--- src/rtl/instr_fetch_seq.sv ---
// instr_fetch_seq: program sequencer feeding 10-bit PI words to the 5-bit CPU.
// Loads a small program memory while idle, then issues instructions in order
// on a valid/ready handshake and captures the CPU result and flags on each
// accepted instruction.
// Optional build macro SEQ_STEP_EN: adds a 'step' input; each step pulse arms
// exactly one handshake.
//
// state | meaning
// IDLE  | waiting for start; program memory writable
// PREP  | synchronous read of mem[pc] into pi_out
// ISSUE | pi_out offered to the CPU until accepted
// DONE  | one-cycle done pulse, then back to IDLE
module instr_fetch_seq #(
  parameter int DEPTH = 16,
  parameter int AW    = 4,
  parameter int IW    = 10
) (
  input  logic          clk,
  input  logic          rst,
  input  logic          ld_we,
  input  logic [AW-1:0] ld_addr,
  input  logic [IW-1:0] ld_data,
  input  logic [AW:0]   prog_len,
  input  logic          start,
`ifdef SEQ_STEP_EN
  input  logic          step,
`endif
  output logic [IW-1:0] pi_out,
  output logic          pi_valid,
  input  logic          pi_ready,
  input  logic [4:0]    r_in,
  input  logic          cf_in,
  input  logic          sf_in,
  input  logic          zf_in,
  input  logic          gf_in,
  output logic [4:0]    r_q,
  output logic [3:0]    flags_q,
  output logic [AW-1:0] pc,
  output logic          busy,
  output logic          done,
  output logic [7:0]    icount
);

  typedef enum logic [1:0] {
    S_IDLE  = 2'd0,
    S_PREP  = 2'd1,
    S_ISSUE = 2'd2,
    S_DONE  = 2'd3
  } state_e;

  localparam logic [AW:0] DEPTH_L = (AW+1)'(DEPTH);

  state_e        state_q;
  logic [IW-1:0] mem [DEPTH];
  logic [AW-1:0] pc_q;
  logic [AW:0]   len_q;
  logic [IW-1:0] pi_out_q;
  logic          pi_valid_q;
  logic [4:0]    result_q;
  logic [3:0]    flag_q;
  logic          busy_q;
  logic          done_q;
  logic [7:0]    icount_q;

  logic [AW:0]   len_d;
  logic [7:0]    icount_d;
  logic          last_w;
  logic          valid_w;
  logic          hs_w;

  // Length clamp keeps pc inside the memory; saturating count; last-address test
  always_comb begin
    len_d    = (prog_len > DEPTH_L) ? DEPTH_L : prog_len;
    icount_d = (icount_q == 8'hFF) ? icount_q : icount_q + 8'd1;
    last_w   = ({1'b0, pc_q} == (len_q - (AW+1)'(1)));
  end

`ifdef SEQ_STEP_EN
  logic arm_q;

  // A step pulse arms one handshake; an early pulse stays armed until used
  always_ff @(posedge clk) begin
    if (rst) begin
      arm_q <= 1'b0;
    end else begin
      arm_q <= (arm_q & ~hs_w) | step;
    end
  end

  assign valid_w = pi_valid_q & arm_q;
`else
  assign valid_w = pi_valid_q;
`endif

  assign hs_w = valid_w & pi_ready;

  // Program memory: written only while idle, never reset
  always_ff @(posedge clk) begin
    if (!rst && state_q == S_IDLE && ld_we) begin
      mem[ld_addr] <= ld_data;
    end
  end

  // Sequencer FSM with registered outputs
  always_ff @(posedge clk) begin
    if (rst) begin
      state_q    <= S_IDLE;
      pc_q       <= '0;
      len_q      <= '0;
      pi_out_q   <= '0;
      pi_valid_q <= 1'b0;
      result_q   <= '0;
      flag_q     <= '0;
      busy_q     <= 1'b0;
      done_q     <= 1'b0;
      icount_q   <= '0;
    end else begin
      done_q <= 1'b0;
      case (state_q)
        S_IDLE: begin
          if (start && prog_len != '0) begin
            state_q  <= S_PREP;
            pc_q     <= '0;
            icount_q <= '0;
            len_q    <= len_d;
            busy_q   <= 1'b1;
          end
        end
        S_PREP: begin
          pi_out_q   <= mem[pc_q];
          pi_valid_q <= 1'b1;
          state_q    <= S_ISSUE;
        end
        S_ISSUE: begin
          if (hs_w) begin
            result_q   <= r_in;
            flag_q     <= {gf_in, zf_in, sf_in, cf_in};
            icount_q   <= icount_d;
            pi_valid_q <= 1'b0;
            if (last_w) begin
              state_q <= S_DONE;
              done_q  <= 1'b1;
              busy_q  <= 1'b0;
            end else begin
              pc_q    <= pc_q + AW'(1);
              state_q <= S_PREP;
            end
          end
        end
        S_DONE: begin
          state_q <= S_IDLE;
        end
        default: begin
          state_q <= S_IDLE;
        end
      endcase
    end
  end

  assign pi_out   = pi_out_q;
  assign pi_valid = valid_w;
  assign r_q      = result_q;
  assign flags_q  = flag_q;
  assign pc       = pc_q;
  assign busy     = busy_q;
  assign done     = done_q;
  assign icount   = icount_q;

endmodule

--- config.mk ---
export PLATFORM = asap7
export DESIGN_NAME = instr_fetch_seq
export DESIGN_NICKNAME = d
export VERILOG_FILES = /design/src/rtl/instr_fetch_seq.sv
export SDC_FILE = /design/constraint.sdc
export NUM_CORES = 1
export LEC_CHECK = 0
export ABC_AREA = 1
export ABC_CLOCK_PERIOD_IN_PS = 275
export BUFFER_PORTS_ARGS = -buffer_cell BUFx4_ASAP7_75t_R
export CAP_MARGIN = 40
export CORE_MARGIN = 1
export CORE_UTILIZATION = 25
export CORNER = TC
export DETAILED_ROUTE_END_ITERATION = 6
export GPL_ROUTABILITY_DRIVEN = 0
export PLACE_DENSITY = 0.44
export SLEW_MARGIN = 20
export SYNTH_ARGS = -nofsm -noshare
export SYNTH_HDL_FRONTEND = slang
export SYNTH_SLANG_ARGS = --single-unit
export TNS_END_PERCENT = 5
--- constraint.sdc ---
# times in ps, capacitances in fF
create_clock -name clk -period 275 [get_ports clk]
set_input_delay 13.75 -clock clk [delete_from_list [all_inputs] [get_ports clk]]
set_output_delay 13.75 -clock clk [all_outputs]
set_load 0.5 [all_outputs]
; Yosys cells after proc, flatten, opt, wreduce, memory -nomap -nowiden
; Memories as Yosys holds them, arrays and structs flattened. A register that Yosys moved wholly into a read port is not among the register bits.
; Cells that the tools add are included.
[totals]
reg_bits = 31
ram_bits = 160
input_bits = 33
output_inout_bits = 34
n_memories = 1
[classes]
n_addsub = 3
n_lt_le_gt_ge = 1
n_eq_ne = 10
n_mux = 22
bitwise_logic = 3
n_reduce_logical = 16
[memory_table]
columns = name, depth, word_bits, read_ports, rd_clocked_by_memory_dff, write_ports, line
row1 = mem, 16, 10, 1, 1, 1, 54  ; logic [IW-1:0] mem [DEPTH];
[ops]
columns = cell, n
row1 = $mux W8, 3
row2 = $pmux W8 S2, 1
row3 = $mux W4, 3
row4 = $reduce_and A4 Y1, 3
row5 = $add A8 B1 Y8 const B, 1
row6 = $eq A8 B8 Y1 const B, 1
row7 = $ne A2 B2 Y1 const B, 4
row8 = $pmux W2 S4, 1
row9 = $pmux W4 S2, 1
row10 = $reduce_and A2 Y1, 4
row11 = $mux W1, 7
row12 = $mux W2, 3
row13 = $eq A4 B5 Y1, 1
row14 = $gt A5 B5 Y1 const B, 1
row15 = $mux W5, 1
row16 = $reduce_bool A5 Y1, 1
row17 = $sub A5 B1 Y5 const B, 1
row18 = $add A4 B1 Y4 const B, 1
row19 = $eq A2 B2 Y1 const B, 2
row20 = $pmux W1 S2, 2
row21 = $reduce_bool A2 Y1, 2
row22 = $logic_and A1 B1 Y1, 3
row23 = $reduce_or A3 Y1, 1
row24 = $eq A2 B1 Y1 const B, 1
row25 = 5 further kinds, 6

; Longest topological paths before layout
; Gate-level depths: netlist of run 1.
[logic_depth]
depth_word = 5
mapped_depth = 9

; Least setup slack after synthesis of run 1
; OpenSTA, ideal clock, no wires.
[synth_timing]
path_type = reg2reg
from = reg state_q[1]
to = reg icount_q[1], in the netlist icount[1]
setup_ps = 20.1
t_arrival_ps = 255.1
path_slack_ps = -0.2
path_stages_with_launch = 9
path_cell_list = DFFHQNx1 INVx3 NAND2x2 NOR2x1 AOI21x1 AOI21x1 BUFx6f AO21x1 NOR2x2
[synth_between]
elab_chain_len = 3
word_cells_on_any_way = 8
classes_between = eq/ne (4) / mux (1) / reduce/logical (3)
[synth_rtl]
columns = item, line
row1 = start: declaration, 53  ; state_e state_q;
row2 = start signal: assignment, 107  ; state_q <= S_IDLE;
row3 = start signal: assignment, 122  ; state_q <= S_PREP;
row4 = start signal: assignment, 132  ; state_q <= S_ISSUE;
row5 = $eq A2 B2 Y1 or $logic_not A2 Y1 (tied branches), 119  ; case (state_q)
row6 = $ne A2 B2 Y1 (no source line) (tied with other cells), n/a
row7 = $reduce_and A4 Y1 (no source line), n/a
row8 = end signal: assignment, 138  ; icount_q <= icount_d;
row9 = end: declaration, 63  ; logic [7:0] icount_q;
; Parallel ways exist; a longest one is shown, timed or not.
; A chain may end at the register's enable or synchronous reset.

; Worst setup path in the final report of run 1
[layout_timing]
from = reg state_q[1]
to = reg flag_q[2], in the netlist flags_q[2]
[layout_between]
elab_chain_len = 2
[layout_rtl]
columns = item, line
row1 = $eq A2 B2 Y1, 119
row2 = $reduce_and A2 Y1 (no source line), n/a
row3 = end signal: assignment, 137  ; flag_q <= {gf_in, zf_in, sf_in, cf_in};
row4 = end: declaration, 60  ; logic [3:0] flag_q;
; No other way between the ends.

==> report_table.html, run 1 <==
<table>
<tr><th>Metric</th><th>Value</th></tr>
<tr><th colspan="2">Route</th></tr>
<tr><td>Highest routed layer</td><td>M5</td></tr>
<tr><td>Total number of vias</td><td>11,240</td></tr>
<tr><td>Final wirelength</td><td>4217 um</td></tr>
<tr><td>Number of iterations in the first detailed-routing pass</td><td>4</td></tr>
<tr><td>Final antenna-violating net count</td><td>0</td></tr>
<tr><td>Routed length on M2</td><td>1804 um</td></tr>
<tr><td>Routed length on M4</td><td>192 um</td></tr>
<tr><td>Number of vias per cell</td><td>7.181</td></tr>
<tr><td>DR iter-0 viols</td><td>220</td></tr>
<tr><td>Routed WL per cell</td><td>2.695 um</td></tr>
<tr><td>Drt drc</td><td>0</td></tr>
<tr><td>Sum of M3 wire segment lengths after detailed routing</td><td>2144 um</td></tr>
<tr><th colspan="2">STA</th></tr>
<tr><td>Max_slew headroom</td><td>0.5675</td></tr>
<tr><td>Setup Viol. Count Final</td><td>0</td></tr>
<tr><td>Portion of the clock cycle consumed by the worst path in the final layout</td><td>0.9728</td></tr>
<tr><td>Maximum clock rate</td><td>3.738 GHz</td></tr>
<tr><td>Setup repair after global routing missed its margin</td><td>yes</td></tr>
<tr><td>Transition at the pin with the smallest max-transition slack</td><td>138.4 ps</td></tr>
<tr><td>Hold Violations, Final</td><td>0</td></tr>
<tr><td>Count of pins over their slew limit</td><td>0</td></tr>
<tr><td>Shortest clock period the worst path allows after layout</td><td>267.5 ps</td></tr>
<tr><td>Worst Skew</td><td>8.150 ps</td></tr>
<tr><th colspan="2">Finish</th></tr>
<tr><td>Diode insertion count for antenna repair</td><td>0</td></tr>
<tr><td>Total number of nets in the final design</td><td>1,407</td></tr>
<tr><td>Final instance count without filler cells</td><td>1,565</td></tr>
<tr><td>Share of final-layout standard cells stronger than drive strength 1</td><td>0.2288</td></tr>
<tr><td>Area growth from synthesis to layout</td><td>11.86%</td></tr>
<tr><td>Layout filler cell count</td><td>2,823</td></tr>
<tr><td>Final standard cell utilization of the core</td><td>0.2839</td></tr>
<tr><td>Footprint of the multi-input gates</td><td>84.84 um2</td></tr>
<tr><td>Register area</td><td>58.68 um2</td></tr>
<tr><th colspan="2">Setup path</th></tr>
<tr><td>Top cell family by delay on the critical path</td><td>buffers and inverters</td></tr>
<tr><td>Largest fanout of any net on the critical path</td><td>10</td></tr>
<tr><td>Cell chain of the critical path</td><td>BUFx3 -&gt; INVx3 -&gt; NAND2x2 -&gt; NOR2x1 -&gt; BUFx3 -&gt; INVx1 -&gt; BUFx3 -&gt; OA21x2 -&gt; BUFx2</td></tr>
<tr><td>CP max stage cell</td><td>DFFHQNx2_ASAP7_75t_R</td></tr>
<tr><td>Startpoint kind of the worst setup timing path</td><td>register</td></tr>
<tr><td>Critical Path Sink Type</td><td>register</td></tr>
<tr><td>Capturing point of the worst reg2reg path</td><td>flags_q[2]</td></tr>
<tr><td>Critical path class</td><td>register to register</td></tr>
<tr><td>Most prevalent standard cell on the critical path</td><td>BUFx3_ASAP7_75t_R</td></tr>
<tr><td>Worst reg-to-reg path cell count</td><td>9</td></tr>
<tr><td>Maximum cell stage delay along the critical path</td><td>63 ps</td></tr>
<tr><td>Setup slack of the most critical reg-to-reg path</td><td>7 ps</td></tr>
<tr><td>Launch point of the worst reg-to-reg path</td><td>state_q[1]</td></tr>
<tr><td>Data required time at the worst endpoint</td><td>345 ps</td></tr>
<tr><td>Signal arrival time at the worst endpoint</td><td>337 ps</td></tr>
<tr><td>Number of buffer and inverter instances along the worst setup path</td><td>6</td></tr>
<tr><th colspan="2">Placement</th></tr>
<tr><td>IO Port Bufs</td><td>66</td></tr>
<tr><td>DP HPWL</td><td>2621 um</td></tr>
<tr><td>Total placed cells including tap cells</td><td>1,501</td></tr>
<tr><th colspan="2">Logic synthesis</th></tr>
<tr><td>Post-synthesis sequential area ratio</td><td>0.3711</td></tr>
<tr><td>Share of the synthesized area in the top cell type</td><td>0.3711</td></tr>
<tr><td>Asr flop ratio synth</td><td>0</td></tr>
<tr><td>Post-Syn Area per Cell</td><td>0.1216 um2</td></tr>
<tr><td>Leading register cell type out of synthesis</td><td>DFFHQNx1_ASAP7_75t_R</td></tr>
<tr><td>Number of nets produced by synthesis</td><td>1,332</td></tr>
<tr><td>Most area-consuming cells after synthesis</td><td>DFFHQNx1_ASAP7_75t_R 37%, AO21x1_ASAP7_75t_R 13%, NAND2x1_ASAP7_75t_R 9.7%, OR3x1_ASAP7_75t_R 9.6%, AOI21x1_ASAP7_75t_R 5.7%</td></tr>
<tr><td>Cells after Synth</td><td>1,299</td></tr>
<tr><td>Post-synthesis sequential element count</td><td>201</td></tr>
<tr><td>Count of cell types in the netlist</td><td>29</td></tr>
<tr><td>Synth warnings</td><td>1</td></tr>
<tr><td>Most frequently used cell type in the post-synthesis netlist</td><td>AO21x1_ASAP7_75t_R</td></tr>
<tr><td>Top cells by count, synth</td><td>232 x AO21x1_ASAP7_75t_R, 201 x DFFHQNx1_ASAP7_75t_R, 176 x NAND2x1_ASAP7_75t_R</td></tr>
<tr><td>Cell accounting for the most synthesized area</td><td>DFFHQNx1_ASAP7_75t_R</td></tr>
<tr><td>Cell Area, Synth</td><td>157.9 um2</td></tr>
<tr><th colspan="2">Floorplan</th></tr>
<tr><td>Initial core utilization</td><td>0.2537</td></tr>
<tr><td>Area inside the core boundary</td><td>622.4 um2</td></tr>
<tr><td>Standard-cell row count</td><td>92</td></tr>
<tr><td>Chip height</td><td>27.13 um</td></tr>
<tr><td>X dimension of the die</td><td>27.13 um</td></tr>
<tr><td>Number of placed I/O pins</td><td>67</td></tr>
<tr><td>Die area</td><td>736.3 um2</td></tr>
<tr><th colspan="2">Clock tree</th></tr>
<tr><td>Source-to-sink clock delay at the later pin of the worst-skew pair</td><td>85 ps</td></tr>
<tr><td>TritonCTS clock tree</td><td>done</td></tr>
<tr><td>Clock-pin slew reported for the worst setup and hold paths after clock tree synthesis</td><td>16 ps</td></tr>
<tr><td>Maximum count of clock buffers along a single path</td><td>3</td></tr>
<tr><td>Cts bufs inserted</td><td>14</td></tr>
<tr><td>CTS Root Cell</td><td>BUFx8_ASAP7_75t_R</td></tr>
<tr><td>CTS sink count</td><td>201</td></tr>
<tr><td>H-tree levels</td><td>1</td></tr>
<tr><th colspan="2">Power</th></tr>
<tr><td>Sum of internal, switching and leakage power</td><td>2.835 mW</td></tr>
<tr><td>Peak ir drop on the vdd network</td><td>4.378 mV</td></tr>
<tr><td>Leakage power total</td><td>155.9 nW</td></tr>
<tr><td>Power per unit of standard cell area</td><td>16,050 nW/um2</td></tr>
<tr><th colspan="2">Flow run</th></tr>
<tr><td>Max Cap Viol</td><td>0</td></tr>
<tr><th colspan="2">Global routing</th></tr>
<tr><td>GRT Residual Overflow</td><td>0</td></tr>
<tr><td>Number of global-route vias before repair</td><td>10,310</td></tr>
<tr><td>Maximum number of pins on one net before global-route repair</td><td>41</td></tr>
<tr><td>Global-route wire length before repair</td><td>6236 um</td></tr>
<tr><td>Gr usage total</td><td>0.06819</td></tr>
<tr><th colspan="2">Status</th></tr>
<tr><td>Result of the run</td><td>finished clean</td></tr>
<tr><th colspan="2">Min path</th></tr>
<tr><td>Min-delay src</td><td>start</td></tr>
<tr><td>Hold Path Class</td><td>primary input to register</td></tr>
<tr><td>Worst Hold End</td><td>icount[7]</td></tr>
<tr><td>Min-Delay Path Depth</td><td>6</td></tr>
</table>
tightest hold or removal path, stage by stage:
cell,delay (ps)
BUFx4_ASAP7_75t_R,19
INVx1_ASAP7_75t_R,10
AO31x2_ASAP7_75t_R,16
AOI21x1_ASAP7_75t_R,11
AO31x2_ASAP7_75t_R,21
AOI21x1_ASAP7_75t_R,9
per-stage QoR:
step	setup WS (ps)	instance area (um2)	hold WS [ps]	setup TNS [ps]
final	7.471	176.7	5.598	0
after global routing	-2.998	176.7	3.747	-13.16
after CTS	3.803	176.1	1.778	0
after detailed placement	0.9412	167.8	48.71	0
after global placement	3.066	167.8	48.76	0
after floorplan	4.731	157.9	22.98	0
per-layer routing:
layer  up-vias  global-route usage
M7           -                   0
M6           0                   0
M5           0            0.009863
M4          58             0.01002
M3         376              0.1468
M2        6328              0.1613
M1        4477                   -
registers in the layout, indices dropped and copies added, names as in the netlist:
name      flops
busy          1
state_q       2
icount        8
pi_out       10
r_q           5
flags_q       4
mem         160
pc            4
pi_valid      1
len_q         5
done          1
cell families after synthesis:
kind of cell    share of synthesized area
compound gates                     0.2696
flops                              0.3711
xor+xnor                         0.003047
buf+inv                           0.09177
simple gates                       0.2645
worst max-delay path by stage:
stage / start / to / slack [ps] / cells after the start
6_report: state_q[1] / flags_q[2] / 7 / 9
5_1_grt: state_q[1] / r_q[1] / -3 / 9
4_1_cts: len_q[1] / pc[1] / 4 / 7
3_5_place_dp: pc[1] / busy / 0.9 / 9
3_3_place_gp: pc[1] / busy / 3 / 9
2_1_floorplan: state_q[0] / icount[1] / 5 / 7
placed cells by master, fill, tap and decap left out, types with 31 or more instances in the layout:
| master | count |
|---|---|
| BUFx3_ASAP7_75t_R | 41 |
| NOR2x1_ASAP7_75t_R | 72 |
| NAND2x1_ASAP7_75t_R | 176 |
| OA21x2_ASAP7_75t_R | 66 |
| DFFHQNx1_ASAP7_75t_R | 196 |
| BUFx4_ASAP7_75t_R | 65 |
| AO21x1_ASAP7_75t_R | 232 |
| INVx1_ASAP7_75t_R | 86 |
| OAI21x1_ASAP7_75t_R | 31 |
| AOI21x1_ASAP7_75t_R | 77 |
| OR3x1_ASAP7_75t_R | 172 |
| BUFx2_ASAP7_75t_R | 37 |
cell type report:
class,count,share of cell area
Multi-Input combinational cell,886,0.4802
Sequential cell,201,0.3322
Timing Repair Buffer,174,0.1004
Tap cell,184,0.03037
Clock buffer,22,0.02946
Inverter,97,0.02517
Clock inverter,1,0.002146
report_power, final:
| group | switching [mW] | internal, mW |
|---|---|---|
| clock | 0.337 | 0.393 |
| sequential | 0.129 | 1.21 |
| combinational | 0.392 | 0.376 |
repair_timing:
action | in CTS | in global routing
hold buffers | 36 | 0
endpoints found under the hold margin | 19 | 0
setup buffers | 0 | 5
resized for setup | 4 | 5
pin swaps | 0 | 1
setup endpoints to repair | 3 | 23
Note: power is estimated with default switching activity, not from simulation.
==> inputs of run 2 (changes only) <==
--- a/config.mk
+++ b/config.mk
@@ -11,3 +11,3 @@
 export CAP_MARGIN = 40
-export CORE_MARGIN = 1
+export CORE_MARGIN = 1.2
 export CORE_UTILIZATION = 25
--- a/constraint.sdc
+++ b/constraint.sdc
@@ -4,2 +4,2 @@
 set_output_delay 13.75 -clock clk [all_outputs]
-set_load 0.5 [all_outputs]
+set_load 1 [all_outputs]
==> run 2 against run 1 <==
Net effect: worst setup slack got worse by 4.6 ps; via count is 0.93% lower; worst hold slack improved by 0.86 ps; die area increased by 3.0%; final area up 0.40%; clock-buffer cell count unchanged; sequential share of layout area is 0.15 points lower; first-iteration DRC count shrank 22%; flip-flop and latch count unchanged; cell count up 0.77%; highest routed layer unchanged; clock power up 2.7%; non-clock buffer count rose by 10.
==> report_table.html, run 2 (synthesis results as in run 1) <==
<table>
<tr><th>Metric</th><th>Value</th></tr>
<tr><th colspan="2">Finish</th></tr>
<tr><td>Leading cell type in the layout, fill and taps excluded</td><td>AO21x1_ASAP7_75t_R</td></tr>
<tr><td>Share of final-layout standard cells stronger than drive strength 1</td><td>0.2340 (+0.005208)</td></tr>
<tr><td>Total number of nets in the final design</td><td>1,418 (+0.78%)</td></tr>
<tr><td>Final standard cell utilization of the core</td><td>0.2850 (+0.001125)</td></tr>
<tr><td>Diode insertion count for antenna repair</td><td>0 (unchanged)</td></tr>
<tr><td>Max FFs per register</td><td>160 (unchanged)</td></tr>
<tr><td>Final instance count without filler cells</td><td>1,577 (+0.77%)</td></tr>
<tr><td>Total non-filler cell area in the finished layout</td><td>177.4 um2 (+0.40%)</td></tr>
<tr><td>Area growth from synthesis to layout</td><td>12.31%</td></tr>
<tr><td>Register name with the most flops</td><td>mem</td></tr>
<tr><td>Commonest non-fill, non-tap cells in the layout</td><td>232 x AO21x1_ASAP7_75t_R, 198 x DFFHQNx1_ASAP7_75t_R, 176 x NAND2x1_ASAP7_75t_R, 172 x OR3x1_ASAP7_75t_R, 86 x INVx1_ASAP7_75t_R</td></tr>
<tr><th colspan="2">Floorplan</th></tr>
<tr><td>Die area</td><td>758.1 um2 (+3.0%)</td></tr>
<tr><td>X dimension of the die</td><td>27.53 um (+1.5%)</td></tr>
<tr><td>Initial core utilization</td><td>0.2537 (unchanged)</td></tr>
<tr><td>Chip height</td><td>27.53 um (+1.5%)</td></tr>
<tr><td>Number of placed I/O pins</td><td>67 (unchanged)</td></tr>
<tr><td>Standard-cell row count</td><td>92 (unchanged)</td></tr>
<tr><td>Area inside the core boundary</td><td>622.4 um2 (unchanged)</td></tr>
<tr><th colspan="2">Global routing</th></tr>
<tr><td>Maximum number of pins on one net before global-route repair</td><td>41 (unchanged)</td></tr>
<tr><td>Global-route wire length before repair</td><td>6256 um (+0.32%)</td></tr>
<tr><td>Gr usage total</td><td>0.06564 (-0.002547)</td></tr>
<tr><td>Number of global-route vias before repair</td><td>10,330 (+0.16%)</td></tr>
<tr><td>GRT Residual Overflow</td><td>0 (unchanged)</td></tr>
<tr><th colspan="2">Setup path</th></tr>
<tr><td>Critical path class</td><td>register to register</td></tr>
<tr><td>Top cell family by delay on the critical path</td><td>simple AND/OR/NAND/NOR gates</td></tr>
<tr><td>Largest fanout of any net on the critical path</td><td>15 (+5)</td></tr>
<tr><td>CP Depth</td><td>6 (-3)</td></tr>
<tr><td>Startpoint kind of the worst setup timing path</td><td>register</td></tr>
<tr><td>CP max stage cell</td><td>DFFHQNx1_ASAP7_75t_R</td></tr>
<tr><td>Number of buffer and inverter instances along the worst setup path</td><td>1 (-5)</td></tr>
<tr><td>Worst setup path startpoint</td><td>state_q[0]</td></tr>
<tr><td>Cell chain of the critical path</td><td>NAND2x2 -&gt; OR3x2 -&gt; OR3x2 -&gt; BUFx6f -&gt; OR3x1 -&gt; NAND2x1</td></tr>
<tr><td>Most prevalent standard cell on the critical path</td><td>OR3x2_ASAP7_75t_R</td></tr>
<tr><td>Critical Path Sink Type</td><td>register</td></tr>
<tr><td>Worst reg-to-reg path cell count</td><td>6 (-3)</td></tr>
<tr><td>Launch point of the worst reg-to-reg path</td><td>state_q[0]</td></tr>
<tr><td>Signal arrival time at the worst endpoint</td><td>339 ps (+2 ps)</td></tr>
<tr><td>Maximum cell stage delay along the critical path</td><td>62 ps (about the same)</td></tr>
<tr><td>Data required time at the worst endpoint</td><td>342 ps (-3 ps)</td></tr>
<tr><th colspan="2">Power</th></tr>
<tr><td>Internal cell power</td><td>1.989 mW (+0.57%)</td></tr>
<tr><td>Total net switching power</td><td>872.7 uW (+1.8%)</td></tr>
<tr><td>Sequential fraction of design power</td><td>0.468 (-0.004)</td></tr>
<tr><td>Switching power share of the total</td><td>0.3049 (+0.002582)</td></tr>
<tr><td>Clk network pwr share</td><td>0.262 (+0.005)</td></tr>
<tr><td>Share of power burned in combinational logic</td><td>0.270 (about the same)</td></tr>
<tr><td>Power per unit of standard cell area</td><td>16,140 nW/um2 (+0.55%)</td></tr>
<tr><td>Peak ir drop on the vdd network</td><td>4.364 mV (-0.30%)</td></tr>
<tr><td>Leakage power total</td><td>156.8 nW (+0.59%)</td></tr>
<tr><th colspan="2">Route</th></tr>
<tr><td>Routed length on M2</td><td>1792 um (-0.67%)</td></tr>
<tr><td>DR iter-0 viols</td><td>171 (-22%)</td></tr>
<tr><td>Total number of vias</td><td>11,130 (-0.93%)</td></tr>
<tr><td>Number of vias per cell</td><td>7.060 (-1.7%)</td></tr>
<tr><td>Number of iterations in the first detailed-routing pass</td><td>3 (-1)</td></tr>
<tr><td>Routed WL per cell</td><td>2.681 um (-0.50%)</td></tr>
<tr><td>Sum of M3 wire segment lengths after detailed routing</td><td>2168 um (+1.1%)</td></tr>
<tr><td>Drt drc</td><td>0 (unchanged)</td></tr>
<tr><td>Final antenna-violating net count</td><td>0 (unchanged)</td></tr>
<tr><td>Routed length on M4</td><td>194 um (+1.0%)</td></tr>
<tr><td>Final wirelength</td><td>4228 um (+0.26%)</td></tr>
<tr><th colspan="2">Clock tree</th></tr>
<tr><td>CTS sink count</td><td>201 (unchanged)</td></tr>
<tr><td>TritonCTS clock tree</td><td>done</td></tr>
<tr><td>Cts bufs inserted</td><td>15 (+1)</td></tr>
<tr><td>Maximum count of clock buffers along a single path</td><td>3 (unchanged)</td></tr>
<tr><td>Post-CTS repair timing setup buffer count</td><td>0 (unchanged)</td></tr>
<tr><td>Clock-pin slew reported for the worst setup and hold paths after clock tree synthesis</td><td>15 ps (about the same)</td></tr>
<tr><td>Source-to-sink clock delay at the later pin of the worst-skew pair</td><td>84 ps (about the same)</td></tr>
<tr><td>H-tree levels</td><td>1 (unchanged)</td></tr>
<tr><td>CTS Root Cell</td><td>BUFx8_ASAP7_75t_R</td></tr>
<tr><th colspan="2">Placement</th></tr>
<tr><td>Placement Cell Area</td><td>168.6 um2 (+0.52%)</td></tr>
<tr><td>IO Port Bufs</td><td>66 (unchanged)</td></tr>
<tr><td>DP HPWL</td><td>2758 um (+5.2%)</td></tr>
<tr><td>Total placed cells including tap cells</td><td>1,515 (+0.93%)</td></tr>
<tr><th colspan="2">STA</th></tr>
<tr><td>Hold Violations, Final</td><td>0 (unchanged)</td></tr>
<tr><td>Maximum clock rate</td><td>3.675 GHz (-1.7%)</td></tr>
<tr><td>Max_slew headroom</td><td>0.4676 (-0.09987)</td></tr>
<tr><td>Worst Skew</td><td>8.185 ps (+0.03441 ps)</td></tr>
<tr><td>Total negative slack for setup checks</td><td>0 ps (unchanged)</td></tr>
<tr><td>Count of pins over their slew limit</td><td>0 (unchanged)</td></tr>
<tr><td>Hold Slack</td><td>6.456 ps (+0.8579 ps)</td></tr>
<tr><td>Transition at the pin with the smallest max-transition slack</td><td>170.4 ps (+31.96 ps)</td></tr>
<tr><td>Setup repair after global routing missed its margin</td><td>yes</td></tr>
<tr><td>Setup Viol. Count Final</td><td>0 (unchanged)</td></tr>
<tr><td>Portion of the clock cycle consumed by the worst path in the final layout</td><td>0.9894 (+0.01659)</td></tr>
<tr><td>Shortest clock period the worst path allows after layout</td><td>272.1 ps (+4.563 ps)</td></tr>
<tr><th colspan="2">Min path</th></tr>
<tr><td>Min-delay src</td><td>pi_ready</td></tr>
<tr><td>Hold Path Class</td><td>primary input to register</td></tr>
<tr><td>Min-Delay Path Depth</td><td>6 (unchanged)</td></tr>
<tr><th colspan="2">Status</th></tr>
<tr><td>Result of the run</td><td>finished clean</td></tr>
<tr><th colspan="2">Flow run</th></tr>
<tr><td>Max Cap Viol</td><td>0 (unchanged)</td></tr>
</table>
-- run 2: final timing paths --
path / slack (ps) / to
max: 3 / mem[9][6]
min: 6 / busy
max reg2reg: 3 / mem[9][6]
min reg2reg: 53 / icount[5]
-- run 2: power by group through the flow --
stage | logic, mW | clock network (mW) | registers (mW)
2_1_floorplan | 0.662 | 0 | 1.35
3_3_place_gp | 0.765 | 0 | 1.37
3_5_place_dp | 0.769 | 0 | 1.37
4_1_cts | 0.779 | 0.760 | 1.34
5_1_grt | 0.817 | 0.786 | 1.35
6_report | 0.773 | 0.750 | 1.34
-- run 2: worst min-delay path, delay by kind of cell --
| family | cells | cell delay, ps |
|---|---|---|
| AOI/OAI and AO/OA | 2 | 21 |
| buffers and inverters | 3 | 55 |
| and+or+nand+nor | 1 | 10 |
-- run 2: layer usage --
layer	up-vias	global-route usage	part of all wire
M3	344	0.1431	0.51
M6	0	0	0
M7	-	0	0
M1	4500	-	-
M5	0	0.01013	0.017
M2	6233	0.1539	0.42
M4	57	0.008697	0.046
-- run 2: through the flow --
| step | worst slack (ps) | total power, mW |
|---|---|---|
| 2_1_floorplan | 4.731 | 2.011 |
| 3_3_place_gp | 3.906 | 2.133 |
| 3_5_place_dp | 3.154 | 2.138 |
| 4_1_cts | 1.412 | 2.881 |
| 5_1_grt | -4.667 | 2.953 |
| 6_report | 2.908 | 2.862 |
-- run 2: timing repair --
action                                 in CTS  in global routing
pin swaps                                   0                  9
resized for setup                           3                  5
hold buffers                               37                  0
endpoints found under the hold margin      23                  0
setup endpoints to repair                   2                126
-- run 2: final cells by class --
type / count / area, um2
clock inverters: 3 / 0.5540
inverters: 97 / 4.461
well taps: 184 / 5.365
fillers: 2846 / 445.0
repair buffers: 184 / 18.21
flip-flops and latches: 201 / 58.66
clock buffers: 22 / 5.278
multi-input cells: 886 / 84.84
==> inputs of run 3 (changes only) <==
- CORE_UTILIZATION: 25 -> 45
- PLACE_DENSITY: 0.44 -> 0.67
==> run 3 against run 2 <==
Net effect: worst hold slack about the same; first-iteration DRC count increased by 29%; flip-flop and latch count unchanged; via count increased by 3.9%; register-to-register slack improved by 3 ps; critical path depth unchanged; clock-buffer cell count increased by 26; clock skew decreased by 1.0 ps; maximum frequency increased by 1.0%; die area decreased by 41%; critical path type unchanged; critical endpoint is now mem[13][1]; highest routed layer unchanged.
==> report_table.html, run 3 (synthesis results as in run 1) <==
<table>
<tr><th>Metric</th><th>Value</th></tr>
<tr><th colspan="2">Setup path</th></tr>
<tr><td>Largest fanout of any net on the critical path</td><td>20 (+5)</td></tr>
<tr><td>Data required time at the worst endpoint</td><td>356 ps (+15 ps)</td></tr>
<tr><td>Critical Path Sink Type</td><td>register</td></tr>
<tr><td>CP max stage cell</td><td>DFFHQNx2_ASAP7_75t_R</td></tr>
<tr><td>Most prevalent standard cell on the critical path</td><td>OR3x2_ASAP7_75t_R</td></tr>
<tr><td>Maximum cell stage delay along the critical path</td><td>68 ps (+5 ps)</td></tr>
<tr><td>Startpoint kind of the worst setup timing path</td><td>register</td></tr>
<tr><td>Top cell family by delay on the critical path</td><td>simple AND/OR/NAND/NOR gates</td></tr>
<tr><td>Number of buffer and inverter instances along the worst setup path</td><td>1 (unchanged)</td></tr>
<tr><td>Cell chain of the critical path</td><td>NAND2x2 -&gt; OR3x2 -&gt; OR3x2 -&gt; BUFx6f -&gt; OR3x1 -&gt; NAND2x1</td></tr>
<tr><td>Critical path class</td><td>register to register</td></tr>
<tr><td>Signal arrival time at the worst endpoint</td><td>351 ps (+12 ps)</td></tr>
<tr><th colspan="2">Power</th></tr>
<tr><td>Peak ir drop on the vdd network</td><td>4.073 mV (-6.7%)</td></tr>
<tr><td>Sum of internal, switching and leakage power</td><td>2.841 mW (-0.75%)</td></tr>
<tr><td>Power per unit of standard cell area</td><td>15,910 nW/um2 (-1.4%)</td></tr>
<tr><td>Leakage power total</td><td>158.7 nW (+1.2%)</td></tr>
<tr><th colspan="2">Finish</th></tr>
<tr><td>Leading cell type in the layout, fill and taps excluded</td><td>AO21x1_ASAP7_75t_R</td></tr>
<tr><td>Layout filler cell count</td><td>1,763 (-38%)</td></tr>
<tr><td>Share of final-layout standard cells stronger than drive strength 1</td><td>0.2594 (+0.02533)</td></tr>
<tr><td>Commonest non-fill, non-tap cells in the layout</td><td>232 x AO21x1_ASAP7_75t_R, 199 x DFFHQNx1_ASAP7_75t_R, 176 x NAND2x1_ASAP7_75t_R, 172 x OR3x1_ASAP7_75t_R, 86 x INVx1_ASAP7_75t_R</td></tr>
<tr><td>Register name with the most flops</td><td>mem</td></tr>
<tr><td>Area growth from synthesis to layout</td><td>13.04%</td></tr>
<tr><td>Max FFs per register</td><td>160 (unchanged)</td></tr>
<tr><td>Diode insertion count for antenna repair</td><td>0 (unchanged)</td></tr>
<tr><td>Total number of nets in the final design</td><td>1,455 (+2.6%)</td></tr>
<tr><td>Final instance count without filler cells</td><td>1,578 (+0.063%)</td></tr>
<tr><td>Total non-filler cell area in the finished layout</td><td>178.5 um2 (+0.66%)</td></tr>
<tr><th colspan="2">Route</th></tr>
<tr><td>Number of vias per cell</td><td>7.328 (+3.8%)</td></tr>
<tr><td>Number of iterations in the first detailed-routing pass</td><td>4 (+1)</td></tr>
<tr><td>DR iter-0 viols</td><td>220 (+29%)</td></tr>
<tr><td>Total number of vias</td><td>11,560 (+3.9%)</td></tr>
<tr><td>Final antenna-violating net count</td><td>0 (unchanged)</td></tr>
<tr><td>Routed WL per cell</td><td>2.262 um (-16%)</td></tr>
<tr><td>Drt drc</td><td>0 (unchanged)</td></tr>
<tr><td>Final wirelength</td><td>3569 um (-16%)</td></tr>
<tr><th colspan="2">STA</th></tr>
<tr><td>Setup repair after global routing missed its margin</td><td>yes</td></tr>
<tr><td>Portion of the clock cycle consumed by the worst path in the final layout</td><td>0.9793 (-0.01013)</td></tr>
<tr><td>Transition at the pin with the smallest max-transition slack</td><td>135.0 ps (-35.38 ps)</td></tr>
<tr><td>Shortest clock period the worst path allows after layout</td><td>269.3 ps (-2.786 ps)</td></tr>
<tr><td>Setup Viol. Count Final</td><td>0 (unchanged)</td></tr>
<tr><td>Maximum clock rate</td><td>3.713 GHz (+1.0%)</td></tr>
<tr><td>Count of pins over their slew limit</td><td>0 (unchanged)</td></tr>
<tr><td>Max_slew headroom</td><td>0.5781 (+0.1106)</td></tr>
<tr><td>Hold Slack</td><td>6.430 ps (-0.02612 ps)</td></tr>
<tr><td>Total negative slack for setup checks</td><td>0 ps (unchanged)</td></tr>
<tr><td>Hold Violations, Final</td><td>0 (unchanged)</td></tr>
<tr><td>Worst Skew</td><td>7.143 ps (-1.042 ps)</td></tr>
<tr><th colspan="2">Placement</th></tr>
<tr><td>Placement Cell Area</td><td>166.5 um2 (-1.3%)</td></tr>
<tr><td>Total placed cells including tap cells</td><td>1,460 (-3.6%)</td></tr>
<tr><td>DP HPWL</td><td>2339 um (-15%)</td></tr>
<tr><td>IO Port Bufs</td><td>66 (unchanged)</td></tr>
<tr><th colspan="2">Global routing</th></tr>
<tr><td>Number of global-route vias before repair</td><td>10,540 (+2.0%)</td></tr>
<tr><td>Global-route wire length before repair</td><td>5588 um (-11%)</td></tr>
<tr><td>Gr usage total</td><td>0.09446 (+0.02883)</td></tr>
<tr><td>Maximum number of pins on one net before global-route repair</td><td>41 (unchanged)</td></tr>
<tr><td>GRT Residual Overflow</td><td>0 (unchanged)</td></tr>
<tr><th colspan="2">Min path</th></tr>
<tr><td>Hold Path Class</td><td>primary input to register</td></tr>
<tr><th colspan="2">Clock tree</th></tr>
<tr><td>Maximum count of clock buffers along a single path</td><td>3 (unchanged)</td></tr>
<tr><td>Source-to-sink clock delay at the later pin of the worst-skew pair</td><td>98 ps (+14 ps)</td></tr>
<tr><td>Cts bufs inserted</td><td>26 (+11)</td></tr>
<tr><td>Clock-pin slew reported for the worst setup and hold paths after clock tree synthesis</td><td>16 ps (about the same)</td></tr>
<tr><td>CTS sink count</td><td>201 (unchanged)</td></tr>
<tr><td>H-tree levels</td><td>1 (unchanged)</td></tr>
<tr><td>TritonCTS clock tree</td><td>done</td></tr>
<tr><td>CTS Root Cell</td><td>BUFx4_ASAP7_75t_R</td></tr>
<tr><th colspan="2">Status</th></tr>
<tr><td>Result of the run</td><td>finished clean</td></tr>
<tr><th colspan="2">Floorplan</th></tr>
<tr><td>Die area</td><td>446.6 um2 (-41%)</td></tr>
<tr><td>Number of placed I/O pins</td><td>67 (unchanged)</td></tr>
<tr><td>Initial core utilization</td><td>0.4604 (+0.2066)</td></tr>
<tr><td>Chip height</td><td>21.13 um (-23%)</td></tr>
<tr><td>Area inside the core boundary</td><td>343.0 um2 (-45%)</td></tr>
<tr><td>X dimension of the die</td><td>21.13 um (-23%)</td></tr>
<tr><td>Standard-cell row count</td><td>68 (-26%)</td></tr>
<tr><th colspan="2">Flow run</th></tr>
<tr><td>Max Cap Viol</td><td>0 (unchanged)</td></tr>
</table>
[run 3: cell types whose count changed in the layout (fill, tap and decap cells not counted), sizes merged]
cell	before	now
INV	99	97
CKINVDC	1	0
BUF	206	258
[run 3: path summary, 6_finish.rpt]
path                    start          to  slack [ps]  depth (start not counted)
hold / removal    prog_len[4]    len_q[2]           6                          5
setup reg to reg   state_q[1]  mem[13][1]           6                          6
hold reg to reg     icount[5]   icount[5]          54                          1
setup / recovery   state_q[1]  mem[13][1]           6                          6
[run 3: per-stage QoR]
step,setup slack (ps),utilization
floorplan,4.731,-
global placement,5.836,0.4853
detailed placement,3.454,0.4853
CTS,2.270,0.5170
global route,-1.507,0.5204
finish,5.694,0.5204
[run 3: cell type report]
class / count / area (um2) / area share
Inverter: 97 / 4.461 / 0.02499
Clock buffer: 48 / 6.386 / 0.03577
Timing Repair Buffer: 210 / 20.24 / 0.1134
Tap cell: 136 / 3.966 / 0.02221
Multi-Input combinational cell: 886 / 84.84 / 0.4752
Sequential cell: 201 / 58.64 / 0.3285
[run 3: per-layer routing]
metal,share of wire,global-route usage,vias to the layer above,wire length (um)
M4,0.093,0.01497,61,333
M5,0.020,0.01484,0,72
M6,0,0,0,0
M3,0.48,0.1889,584,1707
M2,0.41,0.2381,6333,1455
M1,-,-,4586,-
M7,0,0,-,0
[run 3: repair_timing]
item,in CTS,in global routing
setup buffers,1,12
hold endpoints to repair,143,0
hold buffers,57,0
gates resized for setup,9,3
setup endpoints to repair,3,92
[run 3: worst min-delay path, stage by stage]
cell and delay, ps:
BUFx2_ASAP7_75t_R 13, BUFx4_ASAP7_75t_R 23, INVx1_ASAP7_75t_R 12, AO21x1_ASAP7_75t_R 22, OA211x2_ASAP7_75t_R 33
[run 3: where the power goes]
group | leakage (nW) | internal (mW) | switching, mW
clock network | 8.07 | 0.411 | 0.315
registers | 45.7 | 1.21 | 0.129
logic | 105 | 0.384 | 0.391
total | 159 | 2.00 | 0.836
